Note: the PDK is modified. The flow below ran on IHP SG13G2 with a modified .lib file, in which the cells' delays, pin capacitances and power were randomly rescaled. The results are therefore not those of the original IHP SG13G2. The other PDK files (.lef, .gds, wire RC) are unchanged.

--- src/rtl/dot_product_pkg.sv ---
// Shared types and defaults for the dot-product sequencer.
package dot_product_pkg;

  localparam int DP_DATA_WIDTH   = 8;
  localparam int DP_VECTOR_WIDTH = 4;
  localparam int DP_ADDR_WIDTH   = 5;

  typedef enum logic [2:0] {
    IDLE     = 3'd0,
    READ     = 3'd1,
    DRAIN    = 3'd2,
    WAIT_RES = 3'd3,
    DONE     = 3'd4
  } dp_state_e;

  // Width of a full-precision sum of vw products of two dw-bit operands.
  function automatic int result_width(input int dw, input int vw);
    return 2 * dw + $clog2(vw);
  endfunction

endpackage

--- src/rtl/dot_product_ctrl_valid_delay_line.sv ---
// Fixed-depth delay for the read strobe so the datapath valid lines up
// with memory output data; 'empty' says no strobe is still in flight.
module valid_delay_line #(
  parameter int DEPTH = 1
) (
  input  logic clk,
  input  logic rst,
  input  logic din,
  output logic dout,
  output logic empty
);

  logic [DEPTH:1] vld_pipe;

  // shift the strobe one stage per cycle
  always_ff @(posedge clk or posedge rst) begin
    if (rst) begin
      vld_pipe <= '0;
    end else begin
      vld_pipe[1] <= din;
      for (int i = 2; i <= DEPTH; i++) vld_pipe[i] <= vld_pipe[i-1];
    end
  end

  assign dout  = vld_pipe[DEPTH];
  assign empty = ~|vld_pipe;

endmodule

--- src/rtl/dot_product_ctrl.sv ---
// Job sequencer for the dotProduct datapath: issues paired operand reads,
// aligns data_valid to memory latency, waits (bounded) for the result.
module dot_product_ctrl
  import dot_product_pkg::*;
#(
  parameter int DATA_WIDTH     = DP_DATA_WIDTH,
  parameter int VECTOR_WIDTH   = DP_VECTOR_WIDTH,
  parameter int ADDR_WIDTH     = DP_ADDR_WIDTH,
  parameter int RESULT_WIDTH   = result_width(DATA_WIDTH, VECTOR_WIDTH),
  parameter int MEM_LATENCY    = 1,
  parameter int TIMEOUT_CYCLES = 64
) (
  input  logic                    clk,
  input  logic                    rst,
  input  logic                    start,
  input  logic [ADDR_WIDTH-1:0]   base_a,
  input  logic [ADDR_WIDTH-1:0]   base_b,
  output logic                    ready,
  output logic                    busy,
  output logic                    mem_rd_en,
  output logic [ADDR_WIDTH-1:0]   mem1_addr,
  output logic [ADDR_WIDTH-1:0]   mem2_addr,
  output logic                    dp_data_valid,
  input  logic [RESULT_WIDTH-1:0] dp_result,
  input  logic                    dp_result_valid,
  output logic [RESULT_WIDTH-1:0] result,
  output logic                    done,
  output logic                    timeout_err
);

  localparam int IDX_W = (VECTOR_WIDTH > 1) ? $clog2(VECTOR_WIDTH) : 1;
  localparam int TMO_W = (TIMEOUT_CYCLES > 1) ? $clog2(TIMEOUT_CYCLES) : 1;
  localparam logic [IDX_W-1:0] LAST_IDX = IDX_W'(VECTOR_WIDTH - 1);
  localparam logic [TMO_W-1:0] TMO_LAST = TMO_W'(TIMEOUT_CYCLES - 1);

  dp_state_e             state_q, state_d;
  logic [ADDR_WIDTH-1:0] base_a_q, base_b_q;
  logic [IDX_W-1:0]      idx_q, idx_d;
  logic [TMO_W-1:0]      tmo_q;
  logic                  accept, capture, tmo_hit, rd_en_d, dly_empty;

  valid_delay_line #(.DEPTH(MEM_LATENCY)) u_vld (
    .clk   (clk),
    .rst   (rst),
    .din   (mem_rd_en),
    .dout  (dp_data_valid),
    .empty (dly_empty)
  );

  // state register
  always_ff @(posedge clk or posedge rst) begin
    if (rst) state_q <= IDLE;
    else     state_q <= state_d;
  end

  // next-state and per-cycle control decode
  always_comb begin
    state_d = state_q;
    idx_d   = idx_q;
    rd_en_d = 1'b0;
    accept  = 1'b0;
    capture = 1'b0;
    tmo_hit = 1'b0;
    unique case (state_q)
      IDLE: if (start) begin
        accept  = 1'b1;
        idx_d   = '0;
        rd_en_d = 1'b1;
        state_d = READ;
      end
      // the read for idx_q is on the bus now; queue the next or stop
      READ: if (idx_q == LAST_IDX) begin
        state_d = DRAIN;
      end else begin
        idx_d   = idx_q + 1'b1;
        rd_en_d = 1'b1;
      end
      DRAIN: if (dp_result_valid) begin
        capture = 1'b1;
        state_d = DONE;
      end else if (dly_empty) begin
        state_d = WAIT_RES;
      end
      WAIT_RES: if (dp_result_valid) begin
        capture = 1'b1;
        state_d = DONE;
      end else if (tmo_q == TMO_LAST) begin
        tmo_hit = 1'b1;
        state_d = DONE;
      end
      DONE:    state_d = IDLE;
      default: state_d = IDLE;
    endcase
  end

  // read strobe, element index, latched bases and addresses
  always_ff @(posedge clk or posedge rst) begin
    if (rst) begin
      mem_rd_en <= 1'b0;
      idx_q     <= '0;
      base_a_q  <= '0;
      base_b_q  <= '0;
      mem1_addr <= '0;
      mem2_addr <= '0;
    end else begin
      mem_rd_en <= rd_en_d;
      idx_q     <= idx_d;
      if (accept) begin
        base_a_q <= base_a;
        base_b_q <= base_b;
      end
      // addresses wrap naturally at 2**ADDR_WIDTH
      if (rd_en_d) begin
        mem1_addr <= (accept ? base_a : base_a_q) + ADDR_WIDTH'(idx_d);
        mem2_addr <= (accept ? base_b : base_b_q) + ADDR_WIDTH'(idx_d);
      end
    end
  end

  // cycles spent in WAIT_RES; restarts from zero every visit
  always_ff @(posedge clk or posedge rst) begin
    if (rst)                    tmo_q <= '0;
    else if (state_q == WAIT_RES) tmo_q <= tmo_q + 1'b1;
    else                        tmo_q <= '0;
  end

  // result capture and sticky timeout flag
  always_ff @(posedge clk or posedge rst) begin
    if (rst) begin
      result      <= '0;
      timeout_err <= 1'b0;
    end else begin
      if (capture) result <= dp_result;
      if (accept)       timeout_err <= 1'b0;
      else if (tmo_hit) timeout_err <= 1'b1;
    end
  end

  assign ready = (state_q == IDLE);
  assign busy  = ~ready;
  assign done  = (state_q == DONE);

endmodule

--- config.mk ---
export PLATFORM = ihp-sg13g2
export DESIGN_NAME = dot_product_ctrl
export DESIGN_NICKNAME = d
export VERILOG_FILES = /design/src/rtl/dot_product_pkg.sv /design/src/rtl/dot_product_ctrl_valid_delay_line.sv /design/src/rtl/dot_product_ctrl.sv
export SDC_FILE = /design/constraint.sdc
export NUM_CORES = 1
export LEC_CHECK = 0
export BUFFER_PORTS_ARGS = -buffer_cell sg13g2_buf_2
export CORE_UTILIZATION = 57
export CTS_CLUSTER_SIZE = 5
export DETAILED_ROUTE_END_ITERATION = 8
export HOLD_SLACK_MARGIN = 0.02
export LIB_FILES = /design/modified/sg13g2_stdcell_typ_1p20V_25C.lib
export PLACE_DENSITY_LB_ADDON = 0.25
export SYNTH_ARGS = -nofsm -noshare
export SYNTH_HDL_FRONTEND = slang
export SYNTH_SLANG_ARGS = --single-unit
export TNS_END_PERCENT = 100
--- constraint.sdc ---
create_clock -name clk -period 6.1 [get_ports clk]
set_input_delay 0.305 -clock clk [delete_from_list [all_inputs] [get_ports clk]]
set_output_delay 0.305 -clock clk [all_outputs]
set_load 0.01 [all_outputs]
--- ihp-sg13g2_excerpts/config.mk ---
# From ihp-sg13g2/config.mk (excerpt)
# The design's config.mk overrides what is set with ?=.
export DONT_USE_CELLS += \
sg13g2_lgcp_1 \
sg13g2_sighold \
sg13g2_slgcp_1 \
sg13g2_dfrbp_2
export IO_PLACER_V ?= Metal2
export IO_PLACER_H ?= Metal3
export MIN_ROUTING_LAYER    ?= Metal2
export MAX_ROUTING_LAYER    ?= Metal5
--- ihp-sg13g2_excerpts/tech.lef ---
# From ihp-sg13g2/lef/sg13g2_tech.lef (excerpt)
LAYER Metal2
  TYPE ROUTING ;
  DIRECTION VERTICAL ;
  PITCH 0.48 ;
  WIDTH 0.20 ;
END Metal2
LAYER Metal3
  TYPE ROUTING ;
  DIRECTION HORIZONTAL ;
  PITCH 0.42 ;
  WIDTH 0.20 ;
END Metal3
LAYER Metal4
  TYPE ROUTING ;
  DIRECTION VERTICAL ;
  PITCH 0.48 ;
  WIDTH 0.20 ;
END Metal4
LAYER Metal5
  TYPE ROUTING ;
  DIRECTION HORIZONTAL ;
  PITCH 0.42 ;
  WIDTH 0.20 ;
END Metal5
# From ihp-sg13g2/lef/sg13g2_stdcell.lef (excerpt)
SITE CoreSite
  CLASS CORE ;
  SIZE 0.48 BY 3.78 ;
END CoreSite
--- ihp-sg13g2_excerpts/setRC.tcl ---
# From ihp-sg13g2/setRC.tcl (excerpt)
# kohm/um and pF/um, for estimates until the routed wires are extracted.
set_layer_rc -layer Metal2 -resistance 2.53519E-03 -capacitance 1.69121E-04
set_layer_rc -layer Metal3 -resistance 1.54329E-03 -capacitance 1.82832E-04
set_layer_rc -layer Metal4 -resistance 6.31424E-04 -capacitance 1.66454E-04
set_layer_rc -layer Metal5 -resistance 6.84051E-04 -capacitance 8.57431E-05
set_wire_rc -signal -resistance 2.07259E-03 -capacitance 1.73072E-04
set_wire_rc -clock -resistance 2.48603E-03 -capacitance 1.44812E-04
--- ihp-sg13g2_excerpts/modified/cells.lib ---
/* Modified .lib (not the original IHP SG13G2 values) */
/* An excerpt, not the whole library; the values are the modified ones that the flow read. It holds,
   for a selection of cell families, the type with the most instances after synthesis of the first
   run. Some cells of the worst setup path after synthesis of the first run are included. Delay
   tables are given for some arcs of that path, cut to the rows and columns near its slews and
   loads. Of an arc's conditions, only those that set its delay on the path are kept. The other
   tables are samples, cut to their first index points. Everything else is left out. */
/* /design/modified/sg13g2_stdcell_typ_1p20V_25C.lib (modified) */
library (sg13g2_stdcell_typ_1p20V_25C) {
  delay_model : table_lookup;
  capacitive_load_unit (1,pf);
  leakage_power_unit : "1pW";
  time_unit : "1ns";
  voltage_unit : "1V";
  nom_voltage : 1.2;
  power_lut_template (POWER_7x7ds1) {
    variable_1 : input_transition_time;
    variable_2 : total_output_net_capacitance;
  }
  lu_table_template (TIMING_DELAY_7x7ds1) {
    variable_1 : input_net_transition;
    variable_2 : total_output_net_capacitance;
  }
  power_lut_template (passive_POWER_7x1ds1) {
    variable_1 : input_transition_time;
  }
  cell (sg13g2_a22oi_1) {
    area : 10.8486;
    cell_leakage_power : 247.18;
    pin (Y) {
      direction : "output";
      function : "!((A1*A2)+(B1*B2))";
      timing () {
        related_pin : "B2";
        timing_sense : negative_unate;
        timing_type : combinational;
        when : "(A1 * !A2)";
        cell_fall (TIMING_DELAY_7x7ds1) {
          index_1 ("0.0966, 0.174");
          index_2 ("0.0234, 0.039, 0.0648");
          values ( \
            "0.306754, 0.423252, 0.613643", \
            "0.371749, 0.495625, 0.688849" \
          );
        }
      }
    }
    pin (A1) {
      direction : "input";
      capacitance : 0.00431402;
      rise_capacitance : 0.00428199;
      fall_capacitance : 0.00434604;
    }
    pin (A2) {
      direction : "input";
      capacitance : 0.00430301;
      rise_capacitance : 0.00437441;
      fall_capacitance : 0.00423162;
    }
    pin (B1) {
      direction : "input";
      capacitance : 0.00422264;
      rise_capacitance : 0.00441332;
      fall_capacitance : 0.00403197;
    }
    pin (B2) {
      direction : "input";
      capacitance : 0.00419139;
      rise_capacitance : 0.00427952;
      fall_capacitance : 0.00410328;
    }
  }
  cell (sg13g2_and2_1) {
    area : 9.072;
    cell_leakage_power : 350.906;
    pin (X) {
      direction : "output";
      function : "(A*B)";
      timing () {
        related_pin : "A";
        timing_sense : positive_unate;
        timing_type : combinational;
        cell_fall (TIMING_DELAY_7x7ds1) {
          index_1 ("0.3294, 0.6408");
          index_2 ("0.001, 0.0234, 0.039");
          values ( \
            "0.257904, 0.373038, 0.437898", \
            "0.329452, 0.45894, 0.523929" \
          );
        }
      }
    }
    pin (A) {
      direction : "input";
      capacitance : 0.0030765;
      rise_capacitance : 0.00307869;
      fall_capacitance : 0.0030743;
    }
    pin (B) {
      direction : "input";
      capacitance : 0.00306871;
      rise_capacitance : 0.00313329;
      fall_capacitance : 0.00300412;
    }
  }
  cell (sg13g2_buf_8) {
    area : 23.5872;
    cell_leakage_power : 1295.33;
    pin (X) {
      direction : "output";
      function : "A";
      timing () {
        related_pin : "A";
        timing_sense : positive_unate;
        timing_type : combinational;
        cell_fall (TIMING_DELAY_7x7ds1) {
          index_1 ("0.0186, 0.0966, 0.174");
          index_2 ("0.001, 0.1872, 0.312");
          values ( \
            "0.116625, 0.23788, 0.303959", \
            "0.185366, 0.308859, 0.375049", \
            "0.231133, 0.35863, 0.424847" \
          );
        }
      }
    }
    pin (A) {
      direction : "input";
      capacitance : 0.00916538;
      rise_capacitance : 0.00931847;
      fall_capacitance : 0.00901231;
    }
  }
  cell (sg13g2_dfrbpq_1) {
    area : 48.9888;
    cell_leakage_power : 735.143;
    pin (Q) {
      direction : "output";
      function : "IQ";
      timing () {
        related_pin : "CLK";
        timing_sense : non_unate;
        timing_type : rising_edge;
        cell_fall (TIMING_DELAY_7x7ds1) {
          index_1 ("0.0186, 0.0966");
          index_2 ("0.001, 0.0234");
          values ( \
            "0.186685, 0.253033", \
            "0.232192, 0.298692" \
          );
        }
      }
    }
    pin (CLK) {
      direction : "input";
      capacitance : 0.00335131;
      rise_capacitance : 0.00359291;
      fall_capacitance : 0.00306944;
      internal_power () {
        rise_power (passive_POWER_7x1ds1) {
          index_1 ("0.0186, 0.0966");
          values ( \
            "0.0129248, 0.0124728" \
          );
        }
      }
    }
    pin (D) {
      direction : "input";
      capacitance : 0.00171774;
      rise_capacitance : 0.00170553;
      fall_capacitance : 0.00172996;
    }
    pin (RESET_B) {
      direction : "input";
      capacitance : 0.00615486;
      rise_capacitance : 0.00616687;
      fall_capacitance : 0.00614484;
    }
    ff (IQ,IQN) {
      clear : "RESET_B'";
      clocked_on : "CLK";
      next_state : "D";
    }
  }
  cell (sg13g2_inv_1) {
    area : 5.4432;
    cell_leakage_power : 150.578;
    pin (Y) {
      direction : "output";
      function : "!(A)";
    }
    pin (A) {
      direction : "input";
      capacitance : 0.00266673;
      rise_capacitance : 0.00271486;
      fall_capacitance : 0.00261861;
    }
  }
  cell (sg13g2_inv_4) {
    area : 10.8864;
    pin (Y) {
      direction : "output";
      function : "!(A)";
      timing () {
        related_pin : "A";
        timing_sense : negative_unate;
        timing_type : combinational;
        cell_fall (TIMING_DELAY_7x7ds1) {
          index_1 ("0.3294, 0.6408");
          index_2 ("0.001, 0.0936");
          values ( \
            "0.0847532, 0.344173", \
            "0.107595, 0.471517" \
          );
        }
      }
    }
    pin (A) {
      direction : "input";
      capacitance : 0.0104356;
      rise_capacitance : 0.0106227;
      fall_capacitance : 0.0102484;
    }
  }
  cell (sg13g2_mux2_1) {
    area : 18.144;
    cell_leakage_power : 524.702;
    pin (X) {
      direction : "output";
      function : "(!S*A0)+(S*A1)";
      timing () {
        related_pin : "A0";
        timing_sense : positive_unate;
        timing_type : combinational;
        cell_rise (TIMING_DELAY_7x7ds1) {
          index_1 ("0.0186, 0.0966");
          index_2 ("0.001, 0.0234, 0.039");
          values ( \
            "0.13764, 0.260673, 0.338008", \
            "0.199511, 0.323124, 0.400627" \
          );
        }
      }
      internal_power () {
        related_pin : "S";
        rise_power (POWER_7x7ds1) {
          index_1 ("0.0186, 0.0966, 0.174");
          index_2 ("0.001, 0.0234");
          values ( \
            "0.0084414, 0.00879535", \
            "0.00835645, 0.00869246", \
            "0.00832743, 0.0085976" \
          );
        }
      }
    }
    pin (A0) {
      direction : "input";
      capacitance : 0.00258591;
      rise_capacitance : 0.0026254;
      fall_capacitance : 0.00254641;
    }
    pin (A1) {
      direction : "input";
      capacitance : 0.00268269;
      rise_capacitance : 0.00272202;
      fall_capacitance : 0.00264336;
    }
    pin (S) {
      direction : "input";
      capacitance : 0.00469679;
      rise_capacitance : 0.00473983;
      fall_capacitance : 0.00465375;
    }
  }
  cell (sg13g2_nand2_1) {
    area : 7.2576;
    cell_leakage_power : 159.241;
    pin (Y) {
      direction : "output";
      function : "!(A*B)";
      timing () {
        related_pin : "A";
        timing_sense : negative_unate;
        timing_type : combinational;
        cell_rise (TIMING_DELAY_7x7ds1) {
          index_1 ("0.0186, 0.0966");
          index_2 ("0.001, 0.0234");
          values ( \
            "0.0368032, 0.140714", \
            "0.0708031, 0.209811" \
          );
        }
      }
    }
    pin (A) {
      direction : "input";
      capacitance : 0.00369399;
      rise_capacitance : 0.00374738;
      fall_capacitance : 0.0036406;
    }
    pin (B) {
      direction : "input";
      capacitance : 0.00381199;
      rise_capacitance : 0.00396292;
      fall_capacitance : 0.00366106;
    }
  }
  cell (sg13g2_nor2_1) {
    area : 7.2576;
    cell_leakage_power : 174.969;
    pin (Y) {
      direction : "output";
      function : "!(A+B)";
    }
    pin (A) {
      direction : "input";
      capacitance : 0.00304068;
      rise_capacitance : 0.00301218;
      fall_capacitance : 0.00306918;
    }
    pin (B) {
      direction : "input";
      capacitance : 0.00291906;
      rise_capacitance : 0.00299277;
      fall_capacitance : 0.00284534;
    }
  }
  cell (sg13g2_nor3_2) {
    area : 16.3296;
    pin (Y) {
      direction : "output";
      function : "!(A+B+C)";
      timing () {
        related_pin : "C";
        timing_sense : negative_unate;
        timing_type : combinational;
        cell_rise (TIMING_DELAY_7x7ds1) {
          index_1 ("0.0186, 0.0966");
          index_2 ("0.001, 0.0468, 0.078");
          values ( \
            "0.0597243, 0.327049, 0.504079", \
            "0.0896903, 0.364862, 0.542818" \
          );
        }
      }
    }
    pin (A) {
      direction : "input";
      capacitance : 0.00575969;
      rise_capacitance : 0.00569391;
      fall_capacitance : 0.00582547;
    }
    pin (B) {
      direction : "input";
      capacitance : 0.0057518;
      rise_capacitance : 0.00575015;
      fall_capacitance : 0.00575344;
    }
    pin (C) {
      direction : "input";
      capacitance : 0.00557185;
      rise_capacitance : 0.00574315;
      fall_capacitance : 0.00540054;
    }
  }
  cell (sg13g2_o21ai_1) {
    area : 9.072;
    cell_leakage_power : 177.296;
    pin (Y) {
      direction : "output";
      function : "!((A1+A2)*B1)";
      timing () {
        related_pin : "A2";
        timing_sense : negative_unate;
        timing_type : combinational;
        cell_rise (TIMING_DELAY_7x7ds1) {
          index_1 ("0.0186, 0.0966, 0.174, 0.3294");
          index_2 ("0.001, 0.0234");
          values ( \
            "0.0742744, 0.274782", \
            "0.11163, 0.32003", \
            "0.137848, 0.36423", \
            "0.175674, 0.446395" \
          );
        }
      }
      internal_power () {
        related_pin : "B1";
        rise_power (POWER_7x7ds1) {
          index_1 ("0.0186, 0.0966, 0.174");
          index_2 ("0.001, 0.0234, 0.039");
          values ( \
            "0.00288265, 0.00375682, 0.00374384", \
            "0.0026216, 0.00335506, 0.0034214", \
            "0.00287399, 0.00310884, 0.00334094" \
          );
        }
      }
    }
    pin (A1) {
      direction : "input";
      capacitance : 0.00468645;
      rise_capacitance : 0.00481521;
      fall_capacitance : 0.0045577;
    }
    pin (A2) {
      direction : "input";
      capacitance : 0.00464343;
      rise_capacitance : 0.00490328;
      fall_capacitance : 0.00438359;
    }
    pin (B1) {
      direction : "input";
      capacitance : 0.00446139;
      rise_capacitance : 0.00458647;
      fall_capacitance : 0.0043363;
    }
  }
  cell (sg13g2_or2_1) {
    area : 9.072;
    cell_leakage_power : 312.514;
    pin (X) {
      direction : "output";
      function : "(A+B)";
      timing () {
        related_pin : "A";
        timing_sense : positive_unate;
        timing_type : combinational;
        cell_rise (TIMING_DELAY_7x7ds1) {
          index_1 ("0.0186, 0.0966");
          index_2 ("0.001, 0.0234, 0.039");
          values ( \
            "0.0698947, 0.151703, 0.20556", \
            "0.115978, 0.198435, 0.252357" \
          );
        }
      }
    }
    pin (A) {
      direction : "input";
      capacitance : 0.00266625;
      rise_capacitance : 0.00265604;
      fall_capacitance : 0.00267645;
    }
    pin (B) {
      direction : "input";
      capacitance : 0.00248089;
      rise_capacitance : 0.00253688;
      fall_capacitance : 0.00242489;
    }
  }
  cell (sg13g2_xnor2_1) {
    area : 14.5152;
    cell_leakage_power : 352.528;
    pin (Y) {
      direction : "output";
      function : "!(A^B)";
      timing () {
        related_pin : "A";
        timing_sense : non_unate;
        timing_type : combinational;
        cell_rise (TIMING_DELAY_7x7ds1) {
          index_1 ("0.0186, 0.0966, 0.174");
          index_2 ("0.001, 0.0234");
          values ( \
            "0.0620116, 0.212513", \
            "0.0934091, 0.249185", \
            "0.112914, 0.280858" \
          );
        }
      }
    }
    pin (A) {
      direction : "input";
      capacitance : 0.00579044;
      rise_capacitance : 0.00582463;
      fall_capacitance : 0.00575626;
    }
    pin (B) {
      direction : "input";
      capacitance : 0.00524096;
      rise_capacitance : 0.0052629;
      fall_capacitance : 0.00521902;
    }
  }
}
The following results are with the modified .lib, not the original.
* Word level (Yosys, flattened, before mapping)
Index checks and enable logic that the tools add are counted.
** Cells by class
- Equality and inequality tests :: 10
- Bitwise gates (word level) :: 1
- Multiplexer cells :: 24
- Reductions and logical operators :: 4
- Add/sub/neg operators :: 4
** Operators by type and width (number)
- $mux W3 :: 6
- $pmux W3 S4 :: 1
- $add A5 B2 Y5 :: 2
- $mux W1 :: 10
- $mux W5 :: 2
- $add A6 B1 Y6 const B :: 1
- $eq A3 B2 Y1 const B :: 2
- $eq A6 B6 Y1 const B :: 1
- $mux W6 :: 1
- $ne A3 B3 Y1 const B :: 2
- $mux W2 :: 2
- $ne A2 B2 Y1 const B :: 2
- $pmux W2 S2 :: 1
- $reduce_and A4 Y1 :: 1
- $eq A3 B1 Y1 const B :: 1
- $eq A3 B3 Y1 const B :: 1
- $logic_not A3 Y1 :: 1
- $add A2 B1 Y2 const B :: 1
- $eq A2 B2 Y1 const B :: 1
- $pmux W1 S2 :: 1
- $reduce_bool A2 Y1 :: 1
- $reduce_or A2 Y1 :: 1
- $not A1 Y1 :: 1
** Storage, ports and cells
- Input bits :: 32
- Register bits after elaboration :: 52
- Logic and storage cells :: 54
- Output and inout port bits :: 34

* Longest topological paths before layout
Gate-level depths: netlist of the first run.
- Depth after elaboration :: 6
- Gate-level depth with buffers :: 8
- Depth with buffers taken out :: 7

* Hierarchy
From an unflattened synthesis of the first run, not the netlist that was laid out.
** Unflattened totals
- Cell total of the unflattened synthesis :: 233
- Area total of the unflattened synthesis :: 4421.5 um^2
** By module, submodules not included
- dot_product_ctrl :: cells each 230, sequential area each 2498.4 um^2, instances 1, area an instance 4358.0 um^2
- valid_delay_line :: cells each 3, sequential area each 49.0 um^2, instances 1, area an instance 63.5 um^2

* Worst setup path after synthesis of the first run
Ideal clock, no wire load.
- Path kind :: reg-to-reg
- Start point :: reg state_q[1]
- End point :: reg mem2_addr[3]
- Stages on the path, launching flop included :: 9
- Clock period less this slack :: 2.547 ns
- Arrival time :: 2.396 ns
- Path slack :: 3.553 ns
- Path buffers :: 1
- Data required time :: 5.949 ns
- Setup time :: 0.151 ns
- Cells stage by stage :: dfrbpq_1 buf_8 nor3_2 inv_4 o21ai_1 a22oi_1 and2_1 a221oi_1 a21o_1
** Between the ends
- Cells in the longest elaborated chain, start to end :: 4
- Elaborated cells between the ends (all ways) :: 7
- Classes of those cells :: 1 x add/sub; 1 x eq/ne; 4 x mux; 1 x reduce/logical
** Ends and longest elaborated chain
- start: declaration :: RTL line dot_product_ctrl.sv:36 : dp_state_e state_q, state_d;
- start signal: assignment :: RTL line dot_product_ctrl.sv:53 : else state_q <= state_d;
- $logic_not A3 Y1 (*)
- named net ready :: RTL line dot_product_ctrl.sv:18 : output logic ready,
- $mux W1 :: RTL line dot_product_ctrl.sv:64 : unique case (state_q)
- $mux W5
- $add A5 B2 Y5 :: RTL line dot_product_ctrl.sv:115 : mem2_addr <= (accept ? base_b : base_b_q) + ADDR_WIDTH'(idx_d);
- end signal: assignment :: RTL line dot_product_ctrl.sv:115
- end: declaration :: RTL line dot_product_ctrl.sv:22 : output logic [ADDR_WIDTH-1:0] mem2_addr,
The timed path passes the listed nets; every way through them passes the cells marked *.
A chain may end at the register's enable or synchronous reset.

* Worst setup path after layout of the first run
- Start point :: reg state_q[0]
- End point :: reg mem2_addr[3]
** Between the ends
- Cells in the longest elaborated chain, start to end :: 4
- Elaborated cells between the ends (all ways) :: 7
- Classes of those cells :: 1 x add/sub; 1 x eq/ne; 4 x mux; 1 x reduce/logical
** Ends and longest elaborated chain (RTL line)
- $logic_not A3 Y1 :: dot_product_ctrl.sv:64
- $mux W1 :: dot_product_ctrl.sv:64
- $mux W5
- $add A5 B2 Y5 :: dot_product_ctrl.sv:115
Several ways; a longest one is shown, not always the timed one.

* Cells and area after synthesis of the first run, for the excerpt's cell types
** Instances and area
- dfrbpq_1 :: number 52, area of all instances 2547.4 um^2
- mux2_1 :: number 22, area of all instances 399.2 um^2
- nand2_1 :: number 21, area of all instances 152.4 um^2
- o21ai_1 :: number 17, area of all instances 154.2 um^2
- nor2_1 :: number 17, area of all instances 123.4 um^2
- inv_1 :: number 10, area of all instances 54.4 um^2
- xnor2_1 :: number 9, area of all instances 130.6 um^2
- and2_1 :: number 8, area of all instances 72.6 um^2
- a22oi_1 :: number 7, area of all instances 75.9 um^2
- buf_8 :: number 3, area of all instances 70.8 um^2
- or2_1 :: number 2, area of all instances 18.1 um^2
- nor3_2 :: number 1, area of all instances 16.3 um^2
- inv_4 :: number 1, area of all instances 10.9 um^2
- types not in the excerpt (19) :: number 57, area of all instances 607.8 um^2
- total :: number 227, area of all instances 4434.1 um^2

* Cell delays on the worst setup path before layout of the first run
Ideal clock, no wire load.
** Launch
- Path kind :: reg-to-reg
- Launch clock arrival :: 0.0000 ns
** Arc by arc
- dfrbpq_1 :: arc CLK -> Q, transitions rise -> fall, input slew 0.0000 ns, fanout 1, load capacitance 0.0090 pF, cell delay 0.1996 ns, arrival at the output 0.1996 ns
- buf_8 :: arc A -> X, transitions fall -> fall, input slew 0.0453 ns, fanout 10, load capacitance 0.0318 pF, cell delay 0.1604 ns, arrival at the output 0.3599 ns
- nor3_2 :: arc C -> Y, transitions fall -> rise, input slew 0.0523 ns, fanout 10, load capacitance 0.0498 pF, cell delay 0.3605 ns, arrival at the output 0.7204 ns
- inv_4 :: arc A -> Y, transitions rise -> fall, input slew 0.4386 ns, fanout 6, load capacitance 0.0304 pF, cell delay 0.1867 ns, arrival at the output 0.9071 ns
- o21ai_1 :: arc A2 -> Y, transitions fall -> rise, input slew 0.1498 ns, fanout 2, load capacitance 0.0082 pF, cell delay 0.2010 ns, arrival at the output 1.1082 ns
- a22oi_1 :: arc B2 -> Y, transitions rise -> fall, input slew 0.1690 ns, fanout 7, load capacitance 0.0272 pF, cell delay 0.3979 ns, arrival at the output 1.5061 ns
- and2_1 :: arc A -> X, transitions fall -> fall, input slew 0.3617 ns, fanout 2, load capacitance 0.0082 pF, cell delay 0.3029 ns, arrival at the output 1.8090 ns
- a221oi_1 :: arc A2 -> Y, transitions fall -> rise, input slew 0.0851 ns, fanout 1, load capacitance 0.0040 pF, cell delay 0.3078 ns, arrival at the output 2.1168 ns
- a21o_1 :: arc A2 -> X, transitions rise -> rise, input slew 0.2184 ns, fanout 1, load capacitance 0.0017 pF, cell delay 0.2788 ns, arrival at the output 2.3956 ns
** End of the path
- Arrival time :: 2.3956 ns
- Data required time :: 5.9485 ns
- Path slack :: 3.5529 ns

The following results are with the modified .lib, not the original.
==> impl_results.md, run 1 <==
* Final setup vio count at 0
* Measured slew at the worst slew-check pin at between 0.7 and 0.8 ns
* Cts repair resizes at 0
* Max Slew Vio Count at 0
* Synth warnings at 1
* Routability Congestion at between 0.5 and 0.6
* Final core utilization at between 70% and 80%
* Netlist cell types at 32
* Leakage at 367 nW
* Final Cycle Share at a little over half
* Seq/Total Area, Yosys at 57.5%
* Row cnt at 22
* Worst clock skew at 0.00659 ns
* Status: finished clean
* FMAX at between 300 and 400 MHz
* Total Routed Length at around 7600 um
* CTS Buf Count at 9
* Die Width at about 120 um
* Initial antenna violation count at 0
* Synthesized area per cell at a little under 20 um2
* Largest net degree at the start of global routing at 9
* Cells after Synth at approximately 230
* Synth Net Count at between 200 and 300
* DIE HEIGHT at ~120 um
* Dpl cells at 302
* DIE AREA at ~15000 um2
* Required time worst endpoint at around 6.5 ns
* Final WS setup at 2.86 ns
* Vias in the first global route at ~2k
* Post-synthesis compound-gate area fraction at under 10%
* DRC at 0
* Relative slew slack at a little under three quarters
* # hold bufs at CTS at 0
* Hold Path Class: input port to flop
* Total negative setup slack at 0 ns
* Worst setup path category: flop to flop
* Critical Path Fanout Max at 7
* Most frequent cells in the layout: 65 x buf_2, 52 x dfrbpq_1, 22 x mux2_1, 21 x nand2_1
* Power per cell area at between 200 and 300 nW/um2
* Minimum clock period after layout at between 3 and 4 ns
* XOR/XNOR Fraction of Synth Area at 3.60%
* Worst-skew pair later-pin latency at 0.49 ns
* Worst Hold Slack at 0.136 ns
* GRT Residual Overflow at 0
* Most common cell after layout, fill and taps aside: buf_2
* Tapcells at 0
* Core ar. at 7300 um2
* CTS sink cnt at 52
* Iter 0 DRT Violations at 134
* DP Wirelength at between 6000 and 7000 um
* Largest family of logic cells by synthesized area: simple AND/OR/NAND/NOR gates
* Antenna-violating nets left at 0
* Worst-path clk slew at approximately 0.10 ns
* Internal power at 1.08 mW
* Drt pass-1 iters at 4
* Initial Util at ~60%
* Final hold violations at 0
* Post-Place Setup Slack at about 2.8 ns
* Net switching power at between 0.4 and 0.5 mW
* Cell Area, Synth at about 4400 um2
* Switching portion of total power at between 20% and 30%
* Area grow syn2layout at 18.1%
* Final net count at between 300 and 400
* CTS tree: built
* I/O Pins at 66
* Share of layout cells above drive strength 1 at 27.0%
* Max-cap violations at 0
* First-pass GRT wire length at ~12000 um
* Post-synthesis simple-gate area fraction at between 10% and 20%
* Sequential Power Share at approximately 55%
* CP startpoint kind: flop
* Vias per inst at 6.06
* Via count at 1910
* Postcts setup bufs at 0
* Clock Tree Buf Depth at 2
* CTS root buf: buf_4
* Unrepaired setup endpoints after global routing: false
* Antenna Cells at 0
* Mux cell area share after synthesis at 9.00%
* Crit end category: flop
* CP Data Arrival Time at around 3.6 ns
* Clock power frac at a little over a tenth
* DR WL/cell at 24.1 um
* GRT Total Usage at a little over 7%
* Seq cells post-synth at between 50 and 60
* Htree depth at 3
* Max-fanout violation count at 0
* Finished Layout Cells at roughly 320
* Maximum vdd drop at between 2 and 2.5 mV
* Logic pwr share at 34.3%
* I/O Buffers at 65
power groups by stage:
stage	clock, mW	sequential [mW]	combinational, mW
after global routing	0.175	0.830	0.563
after floorplan	0	0.849	0.340
after CTS	0.160	0.820	0.513
after global placement	0	0.833	0.501
after detailed placement	0	0.836	0.508
final	0.156	0.820	0.508
worst paths after layout:
kind | slack, ns | depth (start not counted) | from | to
hold / removal | 0.14 | 2 | dp_result[11] | result[11]
setup reg to reg | 2.86 | 9 | state_q[0] | mem2_addr[3]
hold reg to reg | 0.28 | 0 | mem_rd_en | u_vld.dout
max in group asynchronous | 4.12 | 5 | rst | timeout_err
min in group asynchronous | 0.29 | 2 | rst | result[0]
setup / recovery | 2.86 | 9 | state_q[0] | mem2_addr[3]
layout make-up:
type,count,area (um2)
fill,327,2070
clock buffer,13,189
inverter,14,87.1
sequential,52,2550
timing repair buffer,81,706
multi-input combinational,155,1710
Yosys cell counts:
master	number	area share, %
a21oi_2	1	0.33
dfrbpq_1	52	57
or2_1	2	0.41
inv_4	1	0.25
nand3b_1	1	0.29
and4_1	2	0.65
nor4_1	1	0.25
buf_8	3	1.6
and2_1	8	1.6
xnor2_1	9	2.9
mux2_1	22	9.0
nand2b_1	4	0.82
nand4_1	4	0.98
a22oi_1	7	1.7
a21oi_1	5	1.0
nor2_1	17	2.8
and3_1	5	1.4
inv_2	3	0.49
a221oi_1	4	1.3
or3_1	1	0.29
a21o_1	3	0.86
inv_1	10	1.2
nand2_1	21	3.4
buf_1	3	0.49
nor3_1	2	0.41
nor3_2	1	0.37
or2_2	1	0.25
nor2b_1	3	0.61
o21ai_1	17	3.5
or4_1	1	0.33
nand3_1	11	2.3
xor2_1	2	0.65
kinds of logic (layout without fill, tap and decap cells):
group | Yosys count | in the layout
AO/OA/AOI/OAI | 37 | 37
multiplexers | 22 | 22
flip-flops | 52 | 52
XOR/XNOR | 11 | 11
buffers and inverters | 20 | 108
AND/OR/NAND/NOR | 85 | 85
sequential cells by signal, summed over array words and instances, names as in the netlist:
| register | flops |
|---|---|
| result | 18 |
| timeout_err | 1 |
| base_b_q | 5 |
| u_vld.dout | 1 |
| base_a_q | 5 |
| idx_q | 2 |
| mem2_addr | 5 |
| mem_rd_en | 1 |
| tmo_q | 6 |
| mem1_addr | 5 |
| state_q | 3 |
stage by stage:
step                      total power [mW]  instance area [um2]
final                                 1.48                 5240
after CTS                             1.49                 5240
after detailed placement              1.34                 5050
after global routing                  1.57                 5240
after floorplan                       1.19                 4430
after global placement                1.33                 5050
critical path: stages, from the launching register on:
cell and delay [ns]:
dfrbpq_1 0.32, buf_1 0.29, nor3_2 0.24, buf_1 0.42, inv_4 0.18, o21ai_1 0.21, a22oi_1 0.46, nand2b_1 0.33
a221oi_1 0.34, a21o_1 0.30
routing by layer:
metal	part of all wire, %	up-vias	routed length (um)	global-route usage (%)
Metal1	-	1008	-	-
Metal2	50	874	3800	18.1
Metal3	48	28	3640	11.6
Metal4	2.2	0	166	0
Metal5	0	-	0	0
No activity file was read; power rests on OpenSTA's default activity.
==> run 2: changes to the inputs <==
- ABC_AREA: default -> 1
- CORE_UTILIZATION: 57 -> 53
- clock period: 6.1 -> 3.04 ns (I/O delays scaled with it)
The following results are with the modified .lib, not the original.
==> impl_results.md, run 2 <==
* Clock Tree Buf Depth at 2 (unchanged)
* DIE AREA at 15500 um2 (+2.0%)
* Netlist cell types at 25 (-22%)
* CTS root buf: buf_4
* Most frequent CP cell: buf_1
* Finished Layout Cells at 330 (+4.8%)
* Drt pass-1 iters at 4 (unchanged)
* Dpl cells at 298 (-1.3%)
* Final net count at 360 (+4.3%)
* Routability Congestion at 0.474 (-7.5%)
* Max incr delay on CP at 0.39 ns (-0.07 ns)
* Max-fanout violation count at 0 (unchanged)
* Hold Path Class: input port to flop
* CTS sink cnt at 52 (unchanged)
* Row cnt at 23 (+4.5%)
* # hold bufs at CTS at 18 (+18)
* Area grow syn2layout at 26.8%
* Vias per inst at 5.23 (-14%)
* Share of layout cells above drive strength 1 at 30.3% (+3.3 points)
* Max-cap violations at 0 (unchanged)
* Initial antenna violation count at 0 (unchanged)
* I/O Buffers at 65 (unchanged)
* Die Width at 124 um (+0.99%)
* Most frequent cells in the layout: 66 x buf_2, 52 x dfrbpq_1, 25 x inv_1, 19 x nor2_1, 19 x dlygate4sd3_1
* Pwr Total at 2.97 mW (+100%)
* Worst setup path category: flop to flop
* Top post-synthesis cells by count: 52 x dfrbpq_1, 25 x inv_1, 19 x nor2_1
* Relative slew slack at 81.6% (+11 points)
* Antenna-violating nets left at 0 (unchanged)
* Worst-path clk slew at 0.11 ns (about the same)
* Minimum clock period after layout at 2.51 ns (-0.734 ns)
* Measured slew at the worst slew-check pin at 0.460 ns (-0.266 ns)
* CP bufs+invs at 3 (unchanged)
* Most common cell after layout, fill and taps aside: buf_2
* Largest register FFs at 18 (unchanged)
* Cts repair resizes at 0 (unchanged)
* First-pass GRT wire length at 12000 um (-3.9%)
* Largest delay share family, worst path: buffers and inverters
* CP Data Arrival Time at 2.84 ns (-0.75 ns)
* CP startpoint kind: flop
* Seq/Total Area, Yosys at 60.1% (+2.7 points)
* Endpoint, Worst Hold: base_a_q[0]
* DP Wirelength at 5590 um (-7.4%)
* GRT Residual Overflow at 0 (unchanged)
* RR Endpoint: mem2_addr[3]
* DIE HEIGHT at 124 um (+0.99%)
* Initial Util at 54.9% (-5.8 points)
* Leakage at 414 nW (+13%)
* Final WS setup at 0.532 ns (-2.33 ns)
* CTS tree: built
* CTS Buf Count at 9 (unchanged)
* Htree depth at 3 (unchanged)
* Worst Hold Depth at 3 (+1)
* Worst-case reg-to-reg path depth at 10 (+1)
* HP Start: base_a[0]
* Postcts setup bufs at 0 (unchanged)
* Final hold violations at 0 (unchanged)
* Via count at 1726 (-9.6%)
* Most common cell in the synthesized netlist: dfrbpq_1
* Final Cycle Share at 82.5% (+29 points)
* Unrepaired setup endpoints after global routing: false
* Status: finished clean
* Tapcells at 0 (unchanged)
* Most flops, register: result
* GRT Total Usage at 6.97% (-0.25 points)
* DR WL/cell at 22.7 um (-5.8%)
* Area fraction of the dominant cell type after synthesis at 60.1% (+2.7 points)
* Largest net degree at the start of global routing at 9 (unchanged)
* Total negative setup slack at 0 ns (unchanged)
* Worst-skew pair later-pin latency at 0.48 ns (about the same)
* Cells after Synth at 222 (-2.2%)
* Iter 0 DRT Violations at 83 (-38%)
* Seq cells post-synth at 52 (unchanged)
* Synth Net Count at 254 (-1.9%)
* Cell Area, Synth at 4240 um2 (-4.4%)
* Worst reg-to-reg setup slack at 0.53 ns (-2.33 ns)
* CP Cell Sequence: nor2_2 > nand2_2 > nor2b_2 > buf_1 > buf_1 > nor2b_1 > a21oi_1 > inv_1 > xnor2_1 > o21ai_1
* Post-Place Setup Slack at 0.560 ns (-2.25 ns)
* Maximum vdd drop at 8.31 mV (+240%)
* Antenna Cells at 0 (unchanged)
* Synth warnings at 1 (unchanged)
* Max Slew Vio Count at 0 (unchanged)
* Top Registers: result (18), tmo_q (6)
* Crit end category: flop
* DRC at 0 (unchanged)
* Final setup vio count at 0 (unchanged)
* Core ar. at 7720 um2 (+5.7%)
* Total Routed Length at 7500 um (-1.3%)
* I/O Pins at 66 (unchanged)
* Worst r2r src: state_q[2]
* Area contributors post-synth: dfrbpq_1 60%, mux2_1 7.7%, nor2b_1 3.6%
* Required time worst endpoint at 3.37 ns (-3.08 ns)
* Top cell type by total area after synthesis: dfrbpq_1
* Slowest-stage cell, CP: buf_1
* Vias in the first global route at 1871 (-6.4%)
* Critical Path Fanout Max at 8 (+1)
* FMAX at 399 MHz (+29%)
* Power per cell area at 552 nW/um2 (+95%)
* Worst Hold Slack at 0.0561 ns (-0.0795 ns)
* Worst clock skew at 0.00833 ns (+0.00174 ns)
* Synthesized area per cell at 19.1 um2 (-2.3%)
* Prevailing post-synth register cell: dfrbpq_1
## run 2: changes by cell type after synthesis, sizes merged, moves of 4 or more
| cell | delta |
|---|---|
| nor2b | +19 |
| inv | +13 |
| nor2 | +11 |
| nor3 | +11 |
| nand3 | -10 |
| and2 | -7 |
| o21ai | -7 |
| a22oi | -6 |
| a21oi | +5 |
| a221oi | -4 |
| and3 | -4 |
| mux2 | -4 |
| nand4 | -4 |
## run 2: worst max path at each step
stage	startpoint	to	slack (ns)	cells after the start
after floorplan	rst	base_a_q[0]	0.72	1
after global placement	state_q[2]	mem2_addr[3]	0.68	10
after detailed placement	state_q[2]	mem2_addr[3]	0.56	10
after CTS	state_q[2]	mem2_addr[3]	0.51	10
after global routing	state_q[2]	mem2_addr[3]	0.26	10
final	state_q[2]	mem2_addr[3]	0.53	10
## run 2: cells by family (layout without fill, tap and decap cells)
logic type	count (synthesis)	in the layout	share of synthesized area, %
flops	52	52	60.1
mux	18	18	7.71
compound gates	22	22	4.75
xor+xnor	9	9	3.08
simple gates	89	89	19.1
buf+inv	32	140	5.27
## run 2: metal layers
metal   track usage [%]  vias up  wire [um]
Metal1                -      965          -
Metal2             19.3      751       4460
Metal3             9.82       10       3010
Metal4                0        0         40
Metal5                0        -          0
## run 2: worst reg2reg max path: cells and delay by family, from the launching register on
kind	cells	stage delay (ns)
xor gates and xnor gates	1	0.15
DFF	1	0.31
buffers and inverters	3	0.87
AOI/OAI and AO/OA	2	0.30
and+or+nand+nor	4	0.72
## run 2: report_power, final
group          internal (mW)  switching [mW]
registers               1.55          0.0892
clock network          0.154           0.162
logic                  0.498           0.514
## run 2: final cells by class
class	instances	area, um2
repair buffers	100	1020
flip-flops and latches	52	2550
inverters	27	151
clock buffers	13	189
fillers	360	2350
multi-input cells	138	1470
## run 2: through the flow
stage | cell area [um2] | utilization [%]
final | 5370 | 69.6
after global routing | 5370 | 69.6
after CTS | 5360 | 69.4
after detailed placement | 4870 | 63.1
after global placement | 4870 | 63.1
after floorplan | 4240 | -
==> run 3: changes to the inputs <==
- CORE_UTILIZATION: 53 -> 48
- clock period: 3.04 -> 2.2 ns (I/O delays scaled with it)
The following results are with the modified .lib, not the original.
==> impl_results.md, run 3 (synthesized netlist as in run 2, its figures left out) <==
* Power per cell area at 754 nW/um2 (+37%)
* Tapcells at 0 (unchanged)
* Routability Congestion at 0.474 (+0.13%)
* DR WL/cell at 22.5 um (-0.92%)
* CP Data Arrival Time at 2.39 ns (-0.45 ns)
* CTS Buf Count at 9 (unchanged)
* Share of layout cells above drive strength 1 at 33.1% (+2.8 points)
* Antenna Cells at 0 (unchanged)
* Measured slew at the worst slew-check pin at 0.502 ns (+0.0415 ns)
* Minimum clock period after layout at 2.05 ns (-0.459 ns)
* CTS tree: built
* CP bufs+invs at 2 (-1)
* Largest net degree at the start of global routing at 9 (unchanged)
* Iter 0 DRT Violations at 109 (+31%)
* Via count at 1805 (+4.6%)
* Final net count at 377 (+4.7%)
* First-pass GRT wire length at 12100 um (+1.4%)
* Initial antenna violation count at 0 (unchanged)
* Slowest-stage cell, CP: dfrbpq_2
* CTS sink cnt at 52 (unchanged)
* Worst Hold Depth at 3 (unchanged)
* Status: finished clean
* Area of the multi-input gates at 1490 um2 (+1.5%)
* Most frequent cells in the layout: 72 x buf_2, 49 x dfrbpq_1, 24 x inv_1, 23 x buf_1, 21 x dlygate4sd3_1
* Worst r2r src: state_q[2]
* DIE AREA at 16600 um2 (+7.4%)
* Drt pass-1 iters at 4 (unchanged)
* GRT Total Usage at 6.64% (-0.33 points)
* Area grow syn2layout at 31.5%
* Sequential Power Share at 54.1% (-1.1 points)
* Worst-path clk slew at 0.10 ns (about the same)
* Worst-skew pair later-pin latency at 0.49 ns (about the same)
* Dpl cells at 306 (+2.7%)
* Worst setup path category: flop to flop
* CTS root buf: buf_4
* Most flops, register: result
* Final hold violations at 0 (unchanged)
* Crit end category: flop
* Unrepaired setup endpoints after global routing: true
* Relative slew slack at 80.0% (-1.7 points)
* Worst-case reg-to-reg path depth at 12 (+2)
* CP startpoint kind: flop
* Logic pwr share at 35.4% (+1.3 points)
* Initial Util at 49.9% (-5.0 points)
* DP Wirelength at 5780 um (+3.5%)
* Required time worst endpoint at 2.54 ns (-0.83 ns)
* Antenna-violating nets left at 0 (unchanged)
* Endpoint, Worst Hold: state_q[2]
* Net switching power at 1.10 mW (+44%)
* HP Start: start
* Clock power frac at 10.4% (-0.2 points)
* Largest delay share family, worst path: simple AND/OR/NAND/NOR gates
* Htree depth at 3 (unchanged)
* Max incr delay on CP at 0.28 ns (-0.11 ns)
* Core ar. at 8490 um2 (+10%)
* Storage element area at 2550 um2 (+0.21%)
* GRT Residual Overflow at 0 (unchanged)
* Filler Cell Count at 415 (+15%)
* Final setup vio count at 0 (unchanged)
* I/O Buffers at 65 (unchanged)
* DRC at 0 (unchanged)
* Worst reg-to-reg setup slack at 0.15 ns (-0.38 ns)
* Clock Tree Buf Depth at 2 (unchanged)
* Switching portion of total power at 26.2% (+0.43 points)
* Worst Hold Slack at 0.0407 ns (-0.0153 ns)
* FMAX at 488 MHz (+22%)
* I/O Pins at 66 (unchanged)
* Total Routed Length at 7820 um (+4.2%)
* Maximum vdd drop at 13.7 mV (+65%)
* Pwr Total at 4.20 mW (+42%)
* Critical Path Fanout Max at 5 (-3)
* Die Width at 129 um (+3.7%)
* Max-cap violations at 0 (unchanged)
* Largest register FFs at 18 (unchanged)
* Leakage at 512 nW (+24%)
* Max-fanout violation count at 0 (unchanged)
* Worst clock skew at 0.00929 ns (+0.000959 ns)
* Internal power at 3.10 mW (+41%)
* DIE HEIGHT at 129 um (+3.7%)
* Vias in the first global route at 1926 (+2.9%)
* Max Slew Vio Count at 0 (unchanged)
* Vias per inst at 5.20 (-0.55%)
* Row cnt at 24 (+4.3%)
* Top Registers: result (18), tmo_q (6)
* CP Cell Sequence: buf_2 > nor3_2 > buf_1 > nand2_1 > nor2b_2 > xnor2_1 > nor2_2 > nor2b_2 > nor3_2 > xnor2_1 > nor2b_1 > nor2b_1
* RR Endpoint: mem1_addr[4]
* Most common cell after layout, fill and taps aside: buf_2
* Hold Path Class: input port to flop
* Finished Layout Cells at 347 (+5.2%)
* Final Cycle Share at 93.2% (+11 points)
## run 3: power by group through the flow
| stage | Clock [mW] | Sequential (mW) | Combinational [mW] |
|---|---|---|---|
| 5_1_grt | 0.482 | 2.30 | 1.64 |
| 3_3_place_gp | 0 | 2.30 | 1.40 |
| 4_1_cts | 0.452 | 2.26 | 1.45 |
| 6_report | 0.438 | 2.27 | 1.49 |
| 2_1_floorplan | 0 | 2.34 | 0.950 |
| 3_5_place_dp | 0 | 2.31 | 1.41 |
## run 3: what timing repair did
action                                  in CTS  in global routing
endpoints found under the setup margin       0                 10
resized for setup                            0                 12
endpoints found under the hold margin       21                  0
hold buffers                                21                  0
setup buffers                                0                  7
## run 3: through the flow
stage / util [%] / cell area, um2 / worst slack [ns] / TNS (ns)
after global placement: 58.3 / 4950 / 0.0795 / 0
after floorplan: - / 4240 / 0.254 / 0
after detailed placement: 58.3 / 4950 / 0.0901 / 0
after global routing: 65.6 / 5570 / -0.0520 / -0.137
after CTS: 64.6 / 5480 / 0.0504 / 0
final: 65.6 / 5570 / 0.150 / 0
## run 3: worst max path at each step
| stage | startpoint | to | slack (ns) | cells after the start |
|---|---|---|---|---|
| finish | state_q[2] | mem1_addr[4] | 0.15 | 12 |
| global route | state_q[2] | mem2_addr[3] | -0.05 | 13 |
| CTS | state_q[2] | mem2_addr[3] | 0.05 | 9 |
| detailed placement | state_q[2] | mem2_addr[3] | 0.09 | 9 |
| global placement | state_q[2] | mem1_addr[4] | 0.08 | 10 |
| floorplan | state_q[2] | mem2_addr[3] | 0.25 | 12 |
## run 3: area by class of cell
| cell class | instances | area share (%) |
|---|---|---|
| flip-flops and latches | 52 | 45.8 |
| multi-input cells | 138 | 26.7 |
| repair buffers | 117 | 21.3 |
| clock buffers | 13 | 3.39 |
| inverters | 27 | 2.80 |
## run 3: layer usage
metal   vias to the layer above  GRT usage [%]  wire [um]
Metal1                     1002              -          -
Metal2                      782           17.4       4400
Metal3                       21           9.97       3310
Metal4                        0         0.0862        113
Metal5                        -              0          0
## run 3: worst min-delay path, stage by stage
cell,delay (ns)
buf_2,0.13
o21ai_1,0.19
nor3_1,0.07
